`src/rtl/axi_burst_writer_pkg.sv`:
```
// Shared AXI codes, FSM state encodings and the 4KB boundary helper for axi_burst_writer.
package axi_burst_writer_pkg;

  localparam logic [1:0] AXI_BURST_TYPE_INCR = 2'b01;
  localparam logic [2:0] AXI_SIZE_4B         = 3'b010;

  localparam logic [1:0] RESP_OKAY   = 2'b00;
  localparam logic [1:0] RESP_EXOKAY = 2'b01;
  localparam logic [1:0] RESP_SLVERR = 2'b10;
  localparam logic [1:0] RESP_DECERR = 2'b11;

  localparam logic [2:0] ST_IDLE = 3'd0;
  localparam logic [2:0] ST_ADDR = 3'd1;
  localparam logic [2:0] ST_DATA = 3'd2;
  localparam logic [2:0] ST_RESP = 3'd3;
  localparam logic [2:0] ST_FIN  = 3'd4;

  // True when a burst of (len+1) 4-byte beats starting at addr_lo runs past the 4KB page.
  function automatic logic crosses_4k(input logic [11:0] addr_lo, input logic [7:0] len);
    logic [12:0] end_b;
    end_b = {1'b0, addr_lo[11:2], 2'b00} + {2'b00, ({1'b0, len} + 9'd1), 2'b00};
    return end_b > 13'd4096;
  endfunction

endpackage

```
`src/rtl/axi_burst_writer_if.sv`:
```
// AXI4 write-channel bundle (AW, W, B) with master/slave views.
interface axi_burst_writer_if #(
  parameter int ADDR_W = 32
);
  logic [3:0]        awid;
  logic [ADDR_W-1:0] awadr;
  logic [7:0]        awlen;
  logic [2:0]        awsize;
  logic [1:0]        awburst;
  logic              awvalid;
  logic              awready;
  logic [31:0]       wrdata;
  logic [3:0]        wstrb;
  logic              wlast;
  logic              wvalid;
  logic              wready;
  logic [3:0]        bid;
  logic [1:0]        bresp;
  logic              bvalid;
  logic              bready;

  modport master (
    output awid, awadr, awlen, awsize, awburst, awvalid,
    output wrdata, wstrb, wlast, wvalid,
    output bready,
    input  awready, wready, bid, bresp, bvalid
  );

  modport slave (
    input  awid, awadr, awlen, awsize, awburst, awvalid,
    input  wrdata, wstrb, wlast, wvalid,
    input  bready,
    output awready, wready, bid, bresp, bvalid
  );
endinterface

```
`src/rtl/axi_burst_writer_wbeat_reg.sv`:
```
// Single-entry W output register: holds data/wlast stable until the slave takes the beat.
module axi_wbeat_reg (
  input  logic        clk,
  input  logic        rst,
  input  logic        clr,
  input  logic        load,
  input  logic [31:0] load_data,
  input  logic        load_last,
  input  logic        wready,
  output logic        wvalid,
  output logic [31:0] wdata,
  output logic        wlast
);
  logic        wvalid_q, wvalid_d;
  logic [31:0] wdata_q, wdata_d;
  logic        wlast_q, wlast_d;

  always_comb begin
    wvalid_d = wvalid_q;
    wdata_d  = wdata_q;
    wlast_d  = wlast_q;
    if (load) begin
      wvalid_d = 1'b1;
      wdata_d  = load_data;
      wlast_d  = load_last;
    end else if (wvalid_q && wready) begin
      wvalid_d = 1'b0;
      wlast_d  = 1'b0;
    end
    if (clr) begin
      wvalid_d = 1'b0;
      wlast_d  = 1'b0;
    end
  end

  always_ff @(posedge clk) begin
    if (rst) begin
      wvalid_q <= 1'b0;
      wdata_q  <= '0;
      wlast_q  <= 1'b0;
    end else begin
      wvalid_q <= wvalid_d;
      wdata_q  <= wdata_d;
      wlast_q  <= wlast_d;
    end
  end

  assign wvalid = wvalid_q;
  assign wdata  = wdata_q;
  assign wlast  = wlast_q;
endmodule

```
`src/rtl/axi_burst_writer.sv`:
```
// Single INCR-burst AXI4 write initiator: command in, streamed beats out, B response reported.
// Optional watchdog enabled by defining AXI_WR_TIMEOUT_EN.
module axi_burst_writer
  import axi_burst_writer_pkg::*;
#(
  parameter int         ADDR_W      = 32,
  parameter logic [3:0] AXI_ID      = 4'h0,
  parameter int         TIMEOUT_CYC = 1024
) (
  input  logic              aclk,
  input  logic              areset,
  input  logic              cmd_valid,
  output logic              cmd_ready,
  input  logic [ADDR_W-1:0] cmd_addr,
  input  logic [7:0]        cmd_len,
  input  logic [31:0]       src_data,
  input  logic              src_valid,
  output logic              src_ready,
  output logic              done,
  output logic [1:0]        done_resp,
  axi_burst_writer_if.master axi
);
  logic [2:0]        state_q, state_d;
  logic [ADDR_W-1:0] addr_q, addr_d;
  logic [7:0]        len_q, len_d;
  logic [8:0]        loaded_q, loaded_d;
  logic [1:0]        resp_q, resp_d;
  logic              cmd_ready_q, cmd_ready_d;
  logic              awvalid_q, awvalid_d;
  logic              bready_q, bready_d;
  logic              done_q, done_d;
  logic              load, load_last, wclr;
  logic              wvalid, wlast;
  logic [31:0]       wdata;
  logic              tmo_hit;

  always_comb begin
    state_d   = state_q;
    addr_d    = addr_q;
    len_d     = len_q;
    loaded_d  = loaded_q;
    resp_d    = resp_q;
    wclr      = 1'b0;
    // Taking a beat in the AW handshake cycle lets the first W beat follow the address immediately.
    src_ready = (state_q == ST_DATA || (state_q == ST_ADDR && axi.awready)) &&
                (loaded_q <= {1'b0, len_q}) && (!wvalid || axi.wready);
    load      = src_ready && src_valid;
    load_last = (loaded_q == {1'b0, len_q});
    if (load) loaded_d = loaded_q + 9'd1;

    case (state_q)
      ST_IDLE: if (cmd_valid && cmd_ready_q) begin
        addr_d   = cmd_addr & ~ADDR_W'(3);
        len_d    = cmd_len;
        loaded_d = '0;
        if (crosses_4k(cmd_addr[11:0], cmd_len)) begin
          state_d = ST_FIN;
          resp_d  = RESP_SLVERR;
        end else begin
          state_d = ST_ADDR;
        end
      end
      ST_ADDR: if (axi.awready) state_d = ST_DATA;
      ST_DATA: if (wvalid && axi.wready && wlast) state_d = ST_RESP;
      ST_RESP: if (axi.bvalid) begin
        resp_d  = (axi.bid != AXI_ID) ? RESP_SLVERR : axi.bresp;
        state_d = ST_FIN;
      end
      ST_FIN:  state_d = ST_IDLE;
      default: state_d = ST_IDLE;
    endcase

    if (tmo_hit) begin
      state_d   = ST_FIN;
      resp_d    = RESP_DECERR;
      wclr      = 1'b1;
      src_ready = 1'b0;
      load      = 1'b0;
      loaded_d  = loaded_q;
    end

    cmd_ready_d = (state_d == ST_IDLE);
    awvalid_d   = (state_d == ST_ADDR);
    bready_d    = (state_d == ST_RESP);
    done_d      = (state_d == ST_FIN);
  end

`ifdef AXI_WR_TIMEOUT_EN
  localparam int unsigned TW = $clog2(TIMEOUT_CYC + 1);
  logic [TW-1:0] tmo_q, tmo_d;
  logic          any_hs;

  always_comb begin
    any_hs = (awvalid_q && axi.awready) || (wvalid && axi.wready) ||
             (bready_q && axi.bvalid) || load;
    tmo_d  = (state_d != state_q || any_hs) ? '0 : tmo_q + 1'b1;
  end

  assign tmo_hit = (tmo_q == TW'(TIMEOUT_CYC - 1)) &&
                   (state_q == ST_ADDR || state_q == ST_DATA || state_q == ST_RESP);

  always_ff @(posedge aclk) begin
    if (areset) tmo_q <= '0;
    else        tmo_q <= tmo_d;
  end
`else
  assign tmo_hit = 1'b0;
`endif

  always_ff @(posedge aclk) begin
    if (areset) begin
      state_q     <= ST_IDLE;
      addr_q      <= '0;
      len_q       <= '0;
      loaded_q    <= '0;
      resp_q      <= '0;
      cmd_ready_q <= 1'b0;
      awvalid_q   <= 1'b0;
      bready_q    <= 1'b0;
      done_q      <= 1'b0;
    end else begin
      state_q     <= state_d;
      addr_q      <= addr_d;
      len_q       <= len_d;
      loaded_q    <= loaded_d;
      resp_q      <= resp_d;
      cmd_ready_q <= cmd_ready_d;
      awvalid_q   <= awvalid_d;
      bready_q    <= bready_d;
      done_q      <= done_d;
    end
  end

  axi_wbeat_reg u_wbeat (
    .clk       (aclk),
    .rst       (areset),
    .clr       (wclr),
    .load      (load),
    .load_data (src_data),
    .load_last (load_last),
    .wready    (axi.wready),
    .wvalid    (wvalid),
    .wdata     (wdata),
    .wlast     (wlast)
  );

  assign cmd_ready   = cmd_ready_q;
  assign done        = done_q;
  assign done_resp   = resp_q;
  assign axi.awid    = AXI_ID;
  assign axi.awadr   = addr_q;
  assign axi.awlen   = len_q;
  assign axi.awsize  = AXI_SIZE_4B;
  assign axi.awburst = AXI_BURST_TYPE_INCR;
  assign axi.awvalid = awvalid_q;
  assign axi.wrdata  = wdata;
  assign axi.wstrb   = '1;
  assign axi.wlast   = wlast;
  assign axi.wvalid  = wvalid;
  assign axi.bready  = bready_q;
endmodule
```
`src/flat_wrapper.sv`:
```
// flat-port wrapper written by rule: the top's interface ports become plain ports
module axi_burst_writer_flat import axi_burst_writer_pkg::*;
#(
  parameter int         ADDR_W      = 32,
  parameter logic [3:0] AXI_ID      = 4'h0,
  parameter int         TIMEOUT_CYC = 1024
)
  (aclk, areset, cmd_valid, cmd_ready, cmd_addr, cmd_len, src_data, src_valid, src_ready, done, done_resp, axi_awid, axi_awadr, axi_awlen, axi_awsize, axi_awburst, axi_awvalid, axi_wrdata, axi_wstrb, axi_wlast, axi_wvalid, axi_bready, axi_awready, axi_wready, axi_bid, axi_bresp, axi_bvalid);
  axi_burst_writer_if #(.ADDR_W(ADDR_W)) axi_i ();
  input  logic aclk;
  input  logic areset;
  input  logic cmd_valid;
  output logic cmd_ready;
  input  logic [ADDR_W-1:0] cmd_addr;
  input  logic [7:0] cmd_len;
  input  logic [31:0] src_data;
  input  logic src_valid;
  output logic src_ready;
  output logic done;
  output logic [1:0] done_resp;
  output wire logic [$bits(axi_i.awid)-1:0] axi_awid;
  output wire logic [$bits(axi_i.awadr)-1:0] axi_awadr;
  output wire logic [$bits(axi_i.awlen)-1:0] axi_awlen;
  output wire logic [$bits(axi_i.awsize)-1:0] axi_awsize;
  output wire logic [$bits(axi_i.awburst)-1:0] axi_awburst;
  output wire logic [$bits(axi_i.awvalid)-1:0] axi_awvalid;
  output wire logic [$bits(axi_i.wrdata)-1:0] axi_wrdata;
  output wire logic [$bits(axi_i.wstrb)-1:0] axi_wstrb;
  output wire logic [$bits(axi_i.wlast)-1:0] axi_wlast;
  output wire logic [$bits(axi_i.wvalid)-1:0] axi_wvalid;
  output wire logic [$bits(axi_i.bready)-1:0] axi_bready;
  input wire logic [$bits(axi_i.awready)-1:0] axi_awready;
  input wire logic [$bits(axi_i.wready)-1:0] axi_wready;
  input wire logic [$bits(axi_i.bid)-1:0] axi_bid;
  input wire logic [$bits(axi_i.bresp)-1:0] axi_bresp;
  input wire logic [$bits(axi_i.bvalid)-1:0] axi_bvalid;
  assign axi_awid = axi_i.awid;
  assign axi_awadr = axi_i.awadr;
  assign axi_awlen = axi_i.awlen;
  assign axi_awsize = axi_i.awsize;
  assign axi_awburst = axi_i.awburst;
  assign axi_awvalid = axi_i.awvalid;
  assign axi_wrdata = axi_i.wrdata;
  assign axi_wstrb = axi_i.wstrb;
  assign axi_wlast = axi_i.wlast;
  assign axi_wvalid = axi_i.wvalid;
  assign axi_bready = axi_i.bready;
  assign axi_i.awready = axi_awready;
  assign axi_i.wready = axi_wready;
  assign axi_i.bid = axi_bid;
  assign axi_i.bresp = axi_bresp;
  assign axi_i.bvalid = axi_bvalid;
  axi_burst_writer #(.ADDR_W(ADDR_W), .AXI_ID(AXI_ID), .TIMEOUT_CYC(TIMEOUT_CYC)) u_core (.aclk(aclk), .areset(areset), .cmd_valid(cmd_valid), .cmd_ready(cmd_ready), .cmd_addr(cmd_addr), .cmd_len(cmd_len), .src_data(src_data), .src_valid(src_valid), .src_ready(src_ready), .done(done), .done_resp(done_resp), .axi(axi_i));
endmodule
```
`config.mk`:
```
export PLATFORM = ihp-sg13g2
export DESIGN_NAME = axi_burst_writer_flat
export DESIGN_NICKNAME = d
export VERILOG_FILES = /design/src/rtl/axi_burst_writer_pkg.sv /design/src/rtl/axi_burst_writer_if.sv /design/src/rtl/axi_burst_writer_wbeat_reg.sv /design/src/rtl/axi_burst_writer.sv /design/src/flat_wrapper.sv
export SDC_FILE = /design/constraint.sdc
export NUM_CORES = 1
export LEC_CHECK = 0
export ABC_AREA = 1
export BUFFER_PORTS_ARGS = -buffer_cell sg13g2_buf_1
export CAP_MARGIN = 20
export CORE_MARGIN = 22
export CORE_UTILIZATION = 46
export DETAILED_ROUTE_END_ITERATION = 8
export PLACE_DENSITY = 0.87
export SETUP_SLACK_MARGIN = 0.15
export SYNTH_ARGS = -nofsm -noshare
export SYNTH_HDL_FRONTEND = slang
export SYNTH_SLANG_ARGS = --single-unit
```
`constraint.sdc`:
```
create_clock -name aclk -period 1.5 [get_ports aclk]
set_input_delay 0.075 -clock aclk [delete_from_list [all_inputs] [get_ports aclk]]
set_output_delay 0.075 -clock aclk [all_outputs]
set_load 0.1 [all_outputs]
```
==> results.md, run 1 <==
- CP endpoint kind: register
- Share of layout cells above drive strength 1: 11.9%
- Hold Slack: 16.2 ps
- # IOs: 179
- Vias in the first global route: 4,715
- # H-tree levels: 4
- Setup WS post-layout: -162 ps
- Core Rows: 34
- First-pass GRT wire length: 34,600 um
- Starting Density: 46.8%
- Detailed placer's ending HPWL: 15,900 um
- Main combinational cell family by area after synthesis: compound AO/OA/AOI/OAI gates
- Post-Syn Area: 7860 um^2
- Fmax: 602 MHz
- Synthesized instance count: 515
- Syn_area_per_cell: 15.3 um^2
- PD cells: 502 nW/um^2
- Clock Power Share: 23.5%
- Die Span X: 175 um
- Commonest cells after routing, fill and taps aside: 258 x buf_1, 96 x inv_1, 95 x tiehi, 81 x dfrbpq_1, 75 x o21ai_1
- CP dominant cell by count: nor3_2
- RD Place Congestion: 0.612
- Die area: 30,500 um^2
- Simple-Gate Fraction of Synth Area: 12.2%
- Failing checks: fanout limit, setup timing
- CP peak stage delay: 190 ps
- FF+latch count, synth: 89
- Comb power frac: 22.4%
- Antenna violations before repair: 0
- Tapcells: 0
- Worst EP required: 1710 ps
- Pint: 4710 uW
- Hold Crit Start: cmd_addr[7]
- GRT overflow: 0
- First-pass DRT Iterations: 4
- Xor/xnor share of the synthesized area: 2.77%
- DIE HEIGHT: 175 um
- Setup WS pre-CTS: -197 ps
- Via count: 4,988
- Max-Cap Viols: 0
- Area Growth Syn to Fin: 62.6%
- Outcome: finished with violations
- Dpl cells: 840
- # diodes: 0
- TritonCTS sink count: 89
- DRT iter0 DRCs: 298
- Crit path DAT: 1870 ps
- Worst skew pair latency: 330 ps
- Sw Ratio: 26.5%
- Top FF cell, synth: dfrbpq_1
- Worst Setup SP: u_core.axi.awlen[6]
- CTS tree: done
- Yosys cell types: 24
- Psw: 1700 uW
- Worst hold path class: in -> reg
- Drt drc: 0
- Most common cell after layout, fill and taps aside: buf_1
- Final setup viols: 43
- Fin. Hold Viols: 0
- Final WL: 24,500 um
- Routed vias/inst: 5.20
- Max-fanout violation count: 1
- Core Region: 16,800 um^2
- Clock Path Buffers: 2
- Flop pwr share: 54.1%
- Mux contribution to synthesized area: 0%
- Largest fanout on the critical path: 3
- Peak VDD IR: 0.00812 V
- Fin. max-slew vios: 0
- Critical path's top delay family: simple AND/OR/NAND/NOR gates
- Static leakage: 0.362 uW
- Critical path class: reg -> reg
- Largest net degree at the start of global routing: 17
- Final min period: 1660 ps
- Ratio of final minimum period to clock period: 111%
- Final ANT Viol Nets: 0
- RSZ-0062 raised after global routing: yes
- Wire length per cell: 25.6 um
- Setup tns final: -2740 ps
- R2R Setup Slk: -160 ps
- Finished Layout Cells: 959
- Number of port buffers: 161
- Nets@finish: 1,031
- Slew @ Worst Pin: 460 ps
- Reg-to-reg startpoint: u_core.axi.awlen[6]
- CP max stage cell: dfrbpq_2
- Worst Clk Skew: 6.47 ps
- CP Launch Type: register
- YS warnings: 1
- Gr usage total: 10.2%
- Root Buffer: buf_4
- Worst-path cell chain: inv_2, a22oi_1, nor2b_1, nand3_1, nor3_2, nand2b_1, a21oi_2, nand2_2, nor3_2, and2_1, nand2_2, buf_1, nor4_2, buf_1, nor3_2
- Num CTS Buffers: 17
- Sequential share of the synthesized area: 55.5%
- CP bufs+invs: 3
- Clock slew seen by the registers of the worst setup and hold paths: 40 ps
- Compound-Gate Fraction of Synth Area: 19.4%
- Worst relative slew slack: 81.7%
==> final cells by class <==
class | count | area (um^2)
repair buffers | 348 | 3750
clock buffers | 25 | 450
inverters | 94 | 521
fillers | 664 | 4000
clock inverters | 7 | 38.1
tie cells | 104 | 755
flip-flops and latches | 89 | 4370
multi-input cells | 292 | 2880
==> per-stage QoR <==
step / area, um^2 / power (uW) / util (%)
after global placement: 10300 / 4650 / 61.3
after CTS: 12200 / 6320 / 72.5
final: 12800 / 6420 / 76.1
after global routing: 12800 / 6620 / 76.1
after detailed placement: 10300 / 4670 / 61.3
after floorplan: 8670 / 4390 / -
==> Yosys cell counts (3+ instances only) <==
cell,n,share of area [%]
nand2b_1,6,0.69
a22oi_1,7,0.97
xor2_1,6,1.1
nor2_2,3,0.42
nand2_1,32,3.0
nand2_2,5,0.69
dfrbpq_1,89,55
inv_1,94,6.5
nor2_1,22,2.0
and2_1,3,0.35
buf_1,38,3.5
nor3_1,18,2.1
a21oi_1,81,9.4
nand3_1,8,0.92
o21ai_1,75,8.7
nor2b_1,9,1.0
xnor2_1,9,1.7
==> worst reg2reg max path, stage by stage (launching register included) <==
cell and delay [ps]:
dfrbpq_2 190, inv_2 30, a22oi_1 100, nor2b_1 130, nand3_1 90, nor3_2 80
nand2b_1 100, a21oi_2 100, nand2_2 60, nor3_2 80, and2_1 120, nand2_2 70
buf_1 80, nor4_2 170, buf_1 110, nor3_2 30
==> sequential cells by signal (all words and copies together), names as in the netlist <==
| signal | flops |
|---|---|
| u_core.u_wbeat.wdata | 32 |
| u_core.axi.awadr | 30 |
| u_core.loaded_q | 9 |
| u_core.axi.awlen | 8 |
| u_core.done_resp | 2 |
| u_core.state_q | 2 |
| u_core.axi.awvalid | 1 |
| u_core.axi.bready | 1 |
| u_core.cmd_ready | 1 |
| u_core.done | 1 |
| u_core.u_wbeat.wlast | 1 |
| u_core.u_wbeat.wvalid | 1 |
==> final timing paths <==
check	endpoint	cells past startpoint
min reg2reg	u_core.axi.awadr[7]	2
min	u_core.axi.awadr[7]	3
max reg2reg	u_core.loaded_q[6]	15
max	u_core.loaded_q[6]	15
==> what timing repair did <==
item	4_1_cts	5_1_grt
setup buffers	9	13
setup endpoints to repair	46	65
pin swaps	9	27
gates resized for setup	46	52
endpoints found under the hold margin	70	0
hold buffers	65	0
==> power groups by stage <==
stage / logic [uW] / clock network, uW / registers [uW]
6_report: 1440 / 1510 / 3470
5_1_grt: 1520 / 1620 / 3480
4_1_cts: 1310 / 1540 / 3470
3_5_place_dp: 1170 / 0 / 3500
3_3_place_gp: 1150 / 0 / 3500
2_1_floorplan: 389 / 0 / 4010
==> kinds of logic after synthesis <==
logic type             count (synthesis)
AO/OA/AOI/OAI                        165
buffers and inverters                132
flip-flops                            89
XOR/XNOR                              15
other                                  2
AND/OR/NAND/NOR                      112
==> metal layers <==
metal | global-route usage, % | part of all wire (%) | wire length, um
Metal2 | 26.9 | 53 | 12900
Metal3 | 14.5 | 41 | 9970
Metal4 | 0.713 | 6.6 | 1620
Metal5 | 0 | 0 | 0
No activity file was read; power rests on OpenSTA's default activity.
==> run 2: changes to the inputs <==
GPL_TIMING_DRIVEN = 0   (was unset)
TNS_END_PERCENT = 50   (was unset)
==> run 2 against run 1 <==
Effect of this change: the run still ends with fanout limit, setup timing unresolved; sequential share of layout area down 0.30 points; clock-buffer cell count unchanged; wire length up 1.1%; critical path depth up 6; core utilization up 0.71 points; worst setup slack worse by 180 ps; sequential power about the same; first-iteration DRC count up 1.7%; via count down 1.4%; power up 0.91%; final cell count down 0.73%.
==> results.md, run 2 (synthesized netlist as in run 1, its figures left out) <==
- Outcome: finished with violations (unchanged)
- Failing checks: fanout limit, setup timing (unchanged)
- Critical path's top delay family: buffers and inverters (was simple AND/OR/NAND/NOR gates)
- Worst hold path class: in -> reg (unchanged)
- Reg-to-reg startpoint: u_core.axi.awlen[5] (was u_core.axi.awlen[6])
- # diodes: 0 (unchanged)
- Final min period: 1840 ps (was 1660 ps)
- Nets@finish: 1,024 (was 1,031)
- Final ANT Viol Nets: 0 (unchanged)
- CP max stage cell: dfrbpq_2 (unchanged)
- CTS tree: done (unchanged)
- Worst EP required: 1720 ps (was 1710 ps)
- Routed vias/inst: 5.16 (was 5.20)
- Largest fanout on the critical path: 2 (was 3)
- Crit path capture: u_core.u_wbeat.wlast (was u_core.loaded_q[6])
- Clock slew seen by the registers of the worst setup and hold paths: 30 ps (was 40 ps)
- Critical path class: reg -> reg (unchanged)
- Tapcells: 0 (unchanged)
- # IOs: 179 (unchanged)
- First-pass DRT Iterations: 4 (unchanged)
- Peak VDD IR: 0.00369 V (was 0.00812 V)
- Fin. Hold Viols: 0 (unchanged)
- # H-tree levels: 4 (unchanged)
- Area after DPL: 9970 um^2 (was 10,300 um^2)
- Share of layout cells above drive strength 1: 12.1% (was 11.9%)
- Crit path DAT: 2050 ps (was 1870 ps)
- Min-Delay Path Depth: 3 (unchanged)
- Max reg flops: 32 (unchanged)
- Largest net degree at the start of global routing: 17 (unchanged)
- TritonCTS sink count: 89 (unchanged)
- Final Cell Area: 12,900 um^2 (was 12,800 um^2)
- Gr usage total: 10.4% (was 10.2%)
- Static leakage: 0.352 uW (was 0.362 uW)
- Core Region: 16,800 um^2 (unchanged)
- Die Span X: 175 um (unchanged)
- Number of port buffers: 161 (unchanged)
- Worst Clk Skew: 5.69 ps (was 6.47 ps)
- Dpl cells: 802 (was 840)
- Ratio of final minimum period to clock period: 123% (was 111%)
- DIE HEIGHT: 175 um (unchanged)
- Setup WS post-layout: -338 ps (was -162 ps)
- Slew @ Worst Pin: 459 ps (was 460 ps)
- CP bufs+invs: 13 (was 3)
- First-pass GRT wire length: 35,500 um (was 34,600 um)
- Worst relative slew slack: 81.7% (about the same)
- GRT overflow: 0 (unchanged)
- R2R Setup Slk: -340 ps (was -160 ps)
- Wire length per cell: 26.1 um (was 25.6 um)
- DRT iter0 DRCs: 303 (was 298)
- Worst-path cell chain: inv_2, a22oi_1, nor2b_2, nand3_1, nor3_2, nand2b_1, buf_1, buf_1, buf_1, buf_1, buf_1, buf_2, buf_1, buf_1, buf_1, buf_1, buf_1, buf_2, nor2_2, a21oi_2, nor2_2 (was inv_2, a22oi_1, nor2b_1, nand3_1, nor3_2, nand2b_1, a21oi_2, nand2_2, nor3_2, and2_1, nand2_2, buf_1, nor4_2, buf_1, nor3_2)
- Num CTS Buffers: 17 (unchanged)
- Max-fanout violation count: 1 (unchanged)
- Antenna violations before repair: 0 (unchanged)
- Final setup viols: 42 (was 43)
- FF-to-FF path depth: 21 (was 15)
- Max-Cap Viols: 0 (unchanged)
- Multi-input gate area: 2890 um^2 (was 2880 um^2)
- PD cells: 502 nW/um^2 (about the same)
- Fmax: 544 MHz (was 602 MHz)
- Detailed placer's ending HPWL: 16,000 um (was 15,900 um)
- RD Place Congestion: 0.615 (was 0.612)
- Vias in the first global route: 4,839 (was 4,715)
- Final WL: 24,800 um (was 24,500 um)
- Worst skew pair latency: 340 ps (was 330 ps)
- RSZ-0062 raised after global routing: yes (unchanged)
- Cell depth of the worst setup path: 21 (was 15)
- CP endpoint kind: register (unchanged)
- Drt drc: 0 (unchanged)
- Worst Setup SP: u_core.axi.awlen[5] (was u_core.axi.awlen[6])
- Most common cell after layout, fill and taps aside: buf_1 (unchanged)
- CP peak stage delay: 190 ps (about the same)
- Via count: 4,917 (was 4,988)
- Area Growth Syn to Fin: 64.1% (was 62.6%)
- Register area: 4380 um^2 (was 4370 um^2)
- CP dominant cell by count: buf_1 (was nor3_2)
- Fin. max-slew vios: 0 (unchanged)
- Fill cell count: 689 (was 664)
- CP Launch Type: register (unchanged)
- Clock Path Buffers: 2 (unchanged)
- Die area: 30,500 um^2 (unchanged)
- Commonest cells after routing, fill and taps aside: 241 x buf_1, 96 x inv_1, 95 x tiehi, 80 x dfrbpq_1, 75 x o21ai_1 (was 258 x buf_1, 96 x inv_1, 95 x tiehi, 81 x dfrbpq_1, 75 x o21ai_1)
- Finished Layout Cells: 952 (was 959)
- Setup tns final: -8180 ps (was -2740 ps)
- Starting Density: 46.8% (unchanged)
- Root Buffer: buf_4 (unchanged)
- Core Rows: 34 (unchanged)
- Worst R2R End: u_core.u_wbeat.wlast (was u_core.loaded_q[6])
==> run 2: changes by cell type in the layout (fill, tap and decap cells not counted), sizes merged <==
cell         previous run  this run
dlygate4sd3            65        73
buf                   308       293
==> run 2: layout make-up <==
cell class,count,area share [%]
Tie cell,104,5.85
Clock inverter,7,0.295
Inverter,94,4.04
Multi-Input combinational cell,292,22.4
Clock buffer,25,3.49
Buffer,38,3.87
Sequential cell,89,33.9
Timing Repair Buffer,303,26.1
==> run 2: worst min path at each step <==
stage               slack, ps                     start                       end
floorplan                 130                    areset        u_core.axi.awvalid
global placement          270               cmd_addr[2]       u_core.axi.awadr[2]
detailed placement        280  u_core.u_wbeat.wdata[20]  u_core.u_wbeat.wdata[20]
CTS                         2                cmd_len[3]       u_core.axi.awlen[3]
global route                4                cmd_len[3]       u_core.axi.awlen[3]
finish                      9                cmd_len[3]       u_core.axi.awlen[3]
==> run 2: metrics by stage <==
step                      hold WS (ps)  util [%]  total power [uW]  setup WS (ps)
after floorplan                    128         -              4390           -618
after global placement             274      58.4              4600           -308
final                             8.95      76.8              6480           -338
after global routing              3.89      76.8              6680           -437
after CTS                         1.67      73.4              6370           -197
after detailed placement           277      59.4              4640           -335
==> run 2: worst min-delay path, cell delays in order <==
cell and delay [ps]:
buf_1 60, o21ai_1 130, a21oi_1 50
==> run 2: timing repair <==
| action | 4_1_cts | 5_1_grt |
|---|---|---|
| hold endpoints to repair | 75 | 0 |
| hold buffers | 73 | 0 |
| setup endpoints to repair | 47 | 66 |
| pin swaps | 28 | 31 |
| setup buffers | 30 | 15 |
| gates resized for setup | 61 | 60 |
==> run 2: metal layers <==
metal | vias up | global-route usage (%) | wire length (um)
Metal1 | 2489 | - | -
Metal2 | 2244 | 26.3 | 13200
Metal3 | 184 | 16.2 | 10600
Metal4 | 0 | 0.594 | 1030
Metal5 | - | 0 | 0
==> run 2: power by group <==
part	switching (uW)	internal [uW]	total, uW
logic	1030	454	1480
registers	56.2	3420	3470
clock network	641	878	1520
==> run 3: changes to the inputs <==
CORE_ASPECT_RATIO = 0.75   (was unset)
SKIP_LAST_GASP = 1   (was unset)
==> run 3 against run 2 <==
Effect of this change: the run still ends with fanout limit, setup timing unresolved; combinational power about the same; global-route usage rose by 0.64 points; fmax decreased by 10%; worst setup slack got worse by 220 ps; sequential share of layout area shrank 0.17 points; non-clock buffer count is 12 lower; clock skew is 0.90 ps higher; critical path type unchanged; largest power group unchanged; highest routed layer is now Metal5.
==> results.md, run 3 (synthesized netlist as in run 1, its figures left out) <==
- Outcome: finished with violations (unchanged)
- Failing checks: fanout limit, setup timing (unchanged)
- Core Region: 16,500 um^2 (was 16,800 um^2)
- Peak VDD IR: 0.00903 V (was 0.00369 V)
- Root Buffer: buf_8 (was buf_4)
- Antenna violations before repair: 0 (unchanged)
- Area Growth Syn to Fin: 65.1% (was 64.1%)
- Fill cell count: 612 (was 689)
- CP endpoint kind: register (unchanged)
- GRT overflow: 0 (unchanged)
- Ratio of final minimum period to clock period: 137% (was 123%)
- Die area: 30,600 um^2 (was 30,500 um^2)
- Share of layout cells above drive strength 1: 14.1% (was 12.1%)
- Max reg flops: 32 (unchanged)
- Critical path class: reg -> reg (unchanged)
- Die Span X: 195 um (was 175 um)
- Nets@finish: 1,012 (was 1,024)
- RD Place Congestion: 0.564 (was 0.615)
- Gr usage total: 11.1% (was 10.4%)
- Via count: 5,616 (was 4,917)
- Fmax: 487 MHz (was 544 MHz)
- Setup WS pre-CTS: -315 ps (was -335 ps)
- Max-fanout violation count: 1 (unchanged)
- Clock slew seen by the registers of the worst setup and hold paths: 30 ps (about the same)
- Largest fanout on the critical path: 2 (unchanged)
- Fin. Hold Viols: 0 (unchanged)
- Multi-input gate area: 2950 um^2 (was 2890 um^2)
- Reg-to-reg startpoint: u_core.axi.awlen[6] (was u_core.axi.awlen[5])
- DIE HEIGHT: 157 um (was 175 um)
- Register area: 4380 um^2 (about the same)
- Static leakage: 0.344 uW (was 0.352 uW)
- Worst hold path class: in -> reg (unchanged)
- First-pass GRT wire length: 37,300 um (was 35,500 um)
- Most common cell after layout, fill and taps aside: buf_1 (unchanged)
- Final WL: 29,900 um (was 24,800 um)
- # IOs: 179 (unchanged)
- WHS Endpoint: u_core.u_wbeat.wdata[19] (was u_core.axi.awlen[3])
- Final setup viols: 47 (was 42)
- Fin. max-slew vios: 0 (unchanged)
- Detailed placer's ending HPWL: 16,500 um (was 16,000 um)
- Final Power: 7500 uW (was 6480 uW)
- # H-tree levels: 4 (unchanged)
- Tapcells: 0 (unchanged)
- Final ANT Viol Nets: 0 (unchanged)
- R2R Setup Slk: -550 ps (was -340 ps)
- Vias in the first global route: 5,030 (was 4,839)
- Worst EP required: 1670 ps (was 1720 ps)
- Commonest cells after routing, fill and taps aside: 249 x buf_1, 95 x tiehi, 93 x inv_1, 78 x dfrbpq_1, 75 x o21ai_1 (was 241 x buf_1, 96 x inv_1, 95 x tiehi, 80 x dfrbpq_1, 75 x o21ai_1)
- RSZ-0062 raised after global routing: yes (unchanged)
- Slew @ Worst Pin: 463 ps (was 459 ps)
- First-pass DRT Iterations: 5 (was 4)
- Min-Delay Path Depth: 3 (unchanged)
- Starting Density: 47.6% (was 46.8%)
- Dpl cells: 802 (unchanged)
- Num CTS Buffers: 17 (unchanged)
- Drt drc: 0 (unchanged)
- Largest net degree at the start of global routing: 17 (unchanged)
- CP Launch Type: register (unchanged)
- FF-to-FF path depth: 21 (unchanged)
- DRT iter0 DRCs: 658 (was 303)
- Worst skew pair latency: 300 ps (was 340 ps)
- Max-Cap Viols: 0 (unchanged)
- CTS tree: done (unchanged)
- Final min period: 2050 ps (was 1840 ps)
- Setup WS post-layout: -553 ps (was -338 ps)
- Worst R2R End: u_core.u_wbeat.wlast (unchanged)
- Worst Setup SP: u_core.axi.awlen[6] (was u_core.axi.awlen[5])
- Wire length per cell: 31.8 um (was 26.1 um)
- # diodes: 0 (unchanged)
- Core Rows: 29 (was 34)
- Hold Crit Start: src_data[19] (was cmd_len[3])
- Finished Layout Cells: 940 (was 952)
- Worst Clk Skew: 6.59 ps (was 5.69 ps)
- PD cells: 579 nW/um^2 (was 502 nW/um^2)
- TritonCTS sink count: 89 (unchanged)
- Clock Path Buffers: 2 (unchanged)
- Crit path DAT: 2220 ps (was 2050 ps)
- Worst relative slew slack: 81.5% (was 81.7%)
- Routed vias/inst: 5.97 (was 5.16)
- Number of port buffers: 161 (unchanged)
[run 3: cell count changes in the layout (fill, tap and decap cells not counted), sizes merged]
cell         previous run  this run
dlygate4sd3            73        53
buf                   293       301
[run 3: through the flow]
step	TNS (ps)	area (um^2)	hold slack, ps	utilization [%]
6_report	-16270	13000	13.9	78.5
5_1_grt	-20100	13000	5.36	78.5
4_1_cts	-2760	12300	0.509	74.2
3_5_place_dp	-9450	9970	277	60.3
3_3_place_gp	-4040	9790	273	59.3
2_1_floorplan	-16990	8630	128	-
[run 3: cell type report]
class                           instances  area share, %
Sequential cell                        89           33.8
Timing Repair Buffer                  291           23.7
Multi-Input combinational cell        292           22.8
Clock buffer                           25           6.23
Tie cell                              104           5.82
Inverter                               94           4.06
Buffer                                 38           3.40
Clock inverter                          7          0.294
[run 3: critical path, stage by stage, from the launching register on]
cell and delay (ps):
dfrbpq_2 200, inv_2 40, a22oi_1 130, nor2b_1 140, nand3_1 100, nor3_2 130
nand2b_1 150, buf_1 100, buf_1 60, buf_1 70, buf_1 60, buf_1 60
buf_1 70, buf_1 70, buf_1 60, buf_1 70, buf_1 70, buf_2 70
buf_1 80, nor2_2 60, a21oi_2 40, nor2_2 60
[run 3: worst max path at each step]
stage	to	cells past startpoint
after floorplan	u_core.loaded_q[8]	16
after global placement	u_core.loaded_q[8]	16
after detailed placement	u_core.done_resp[0]	20
after CTS	u_core.u_wbeat.wlast	21
after global routing	u_core.u_wbeat.wlast	21
final	u_core.u_wbeat.wlast	21
[run 3: metal layers]
layer / track usage (%) / wire, um
Metal3: 15.1 / 11300
Metal4: 1.64 / 4380
Metal5: 0 / 124
Metal2: 29.9 / 14100
[run 3: repair_timing]
action                                  CTS  global route
setup buffers                            32            21
gates cloned                              0             0
gates resized for setup                  53            82
hold buffers                             51             2
hold endpoints to repair                 51             2
endpoints found under the setup margin   50            81
pin swaps                                20            36
[run 3: report_power, final]
group          internal (uW)  switching [uW]
clock network           1670             837
registers               3420            65.5
logic                    422            1090
total                   5520            1990
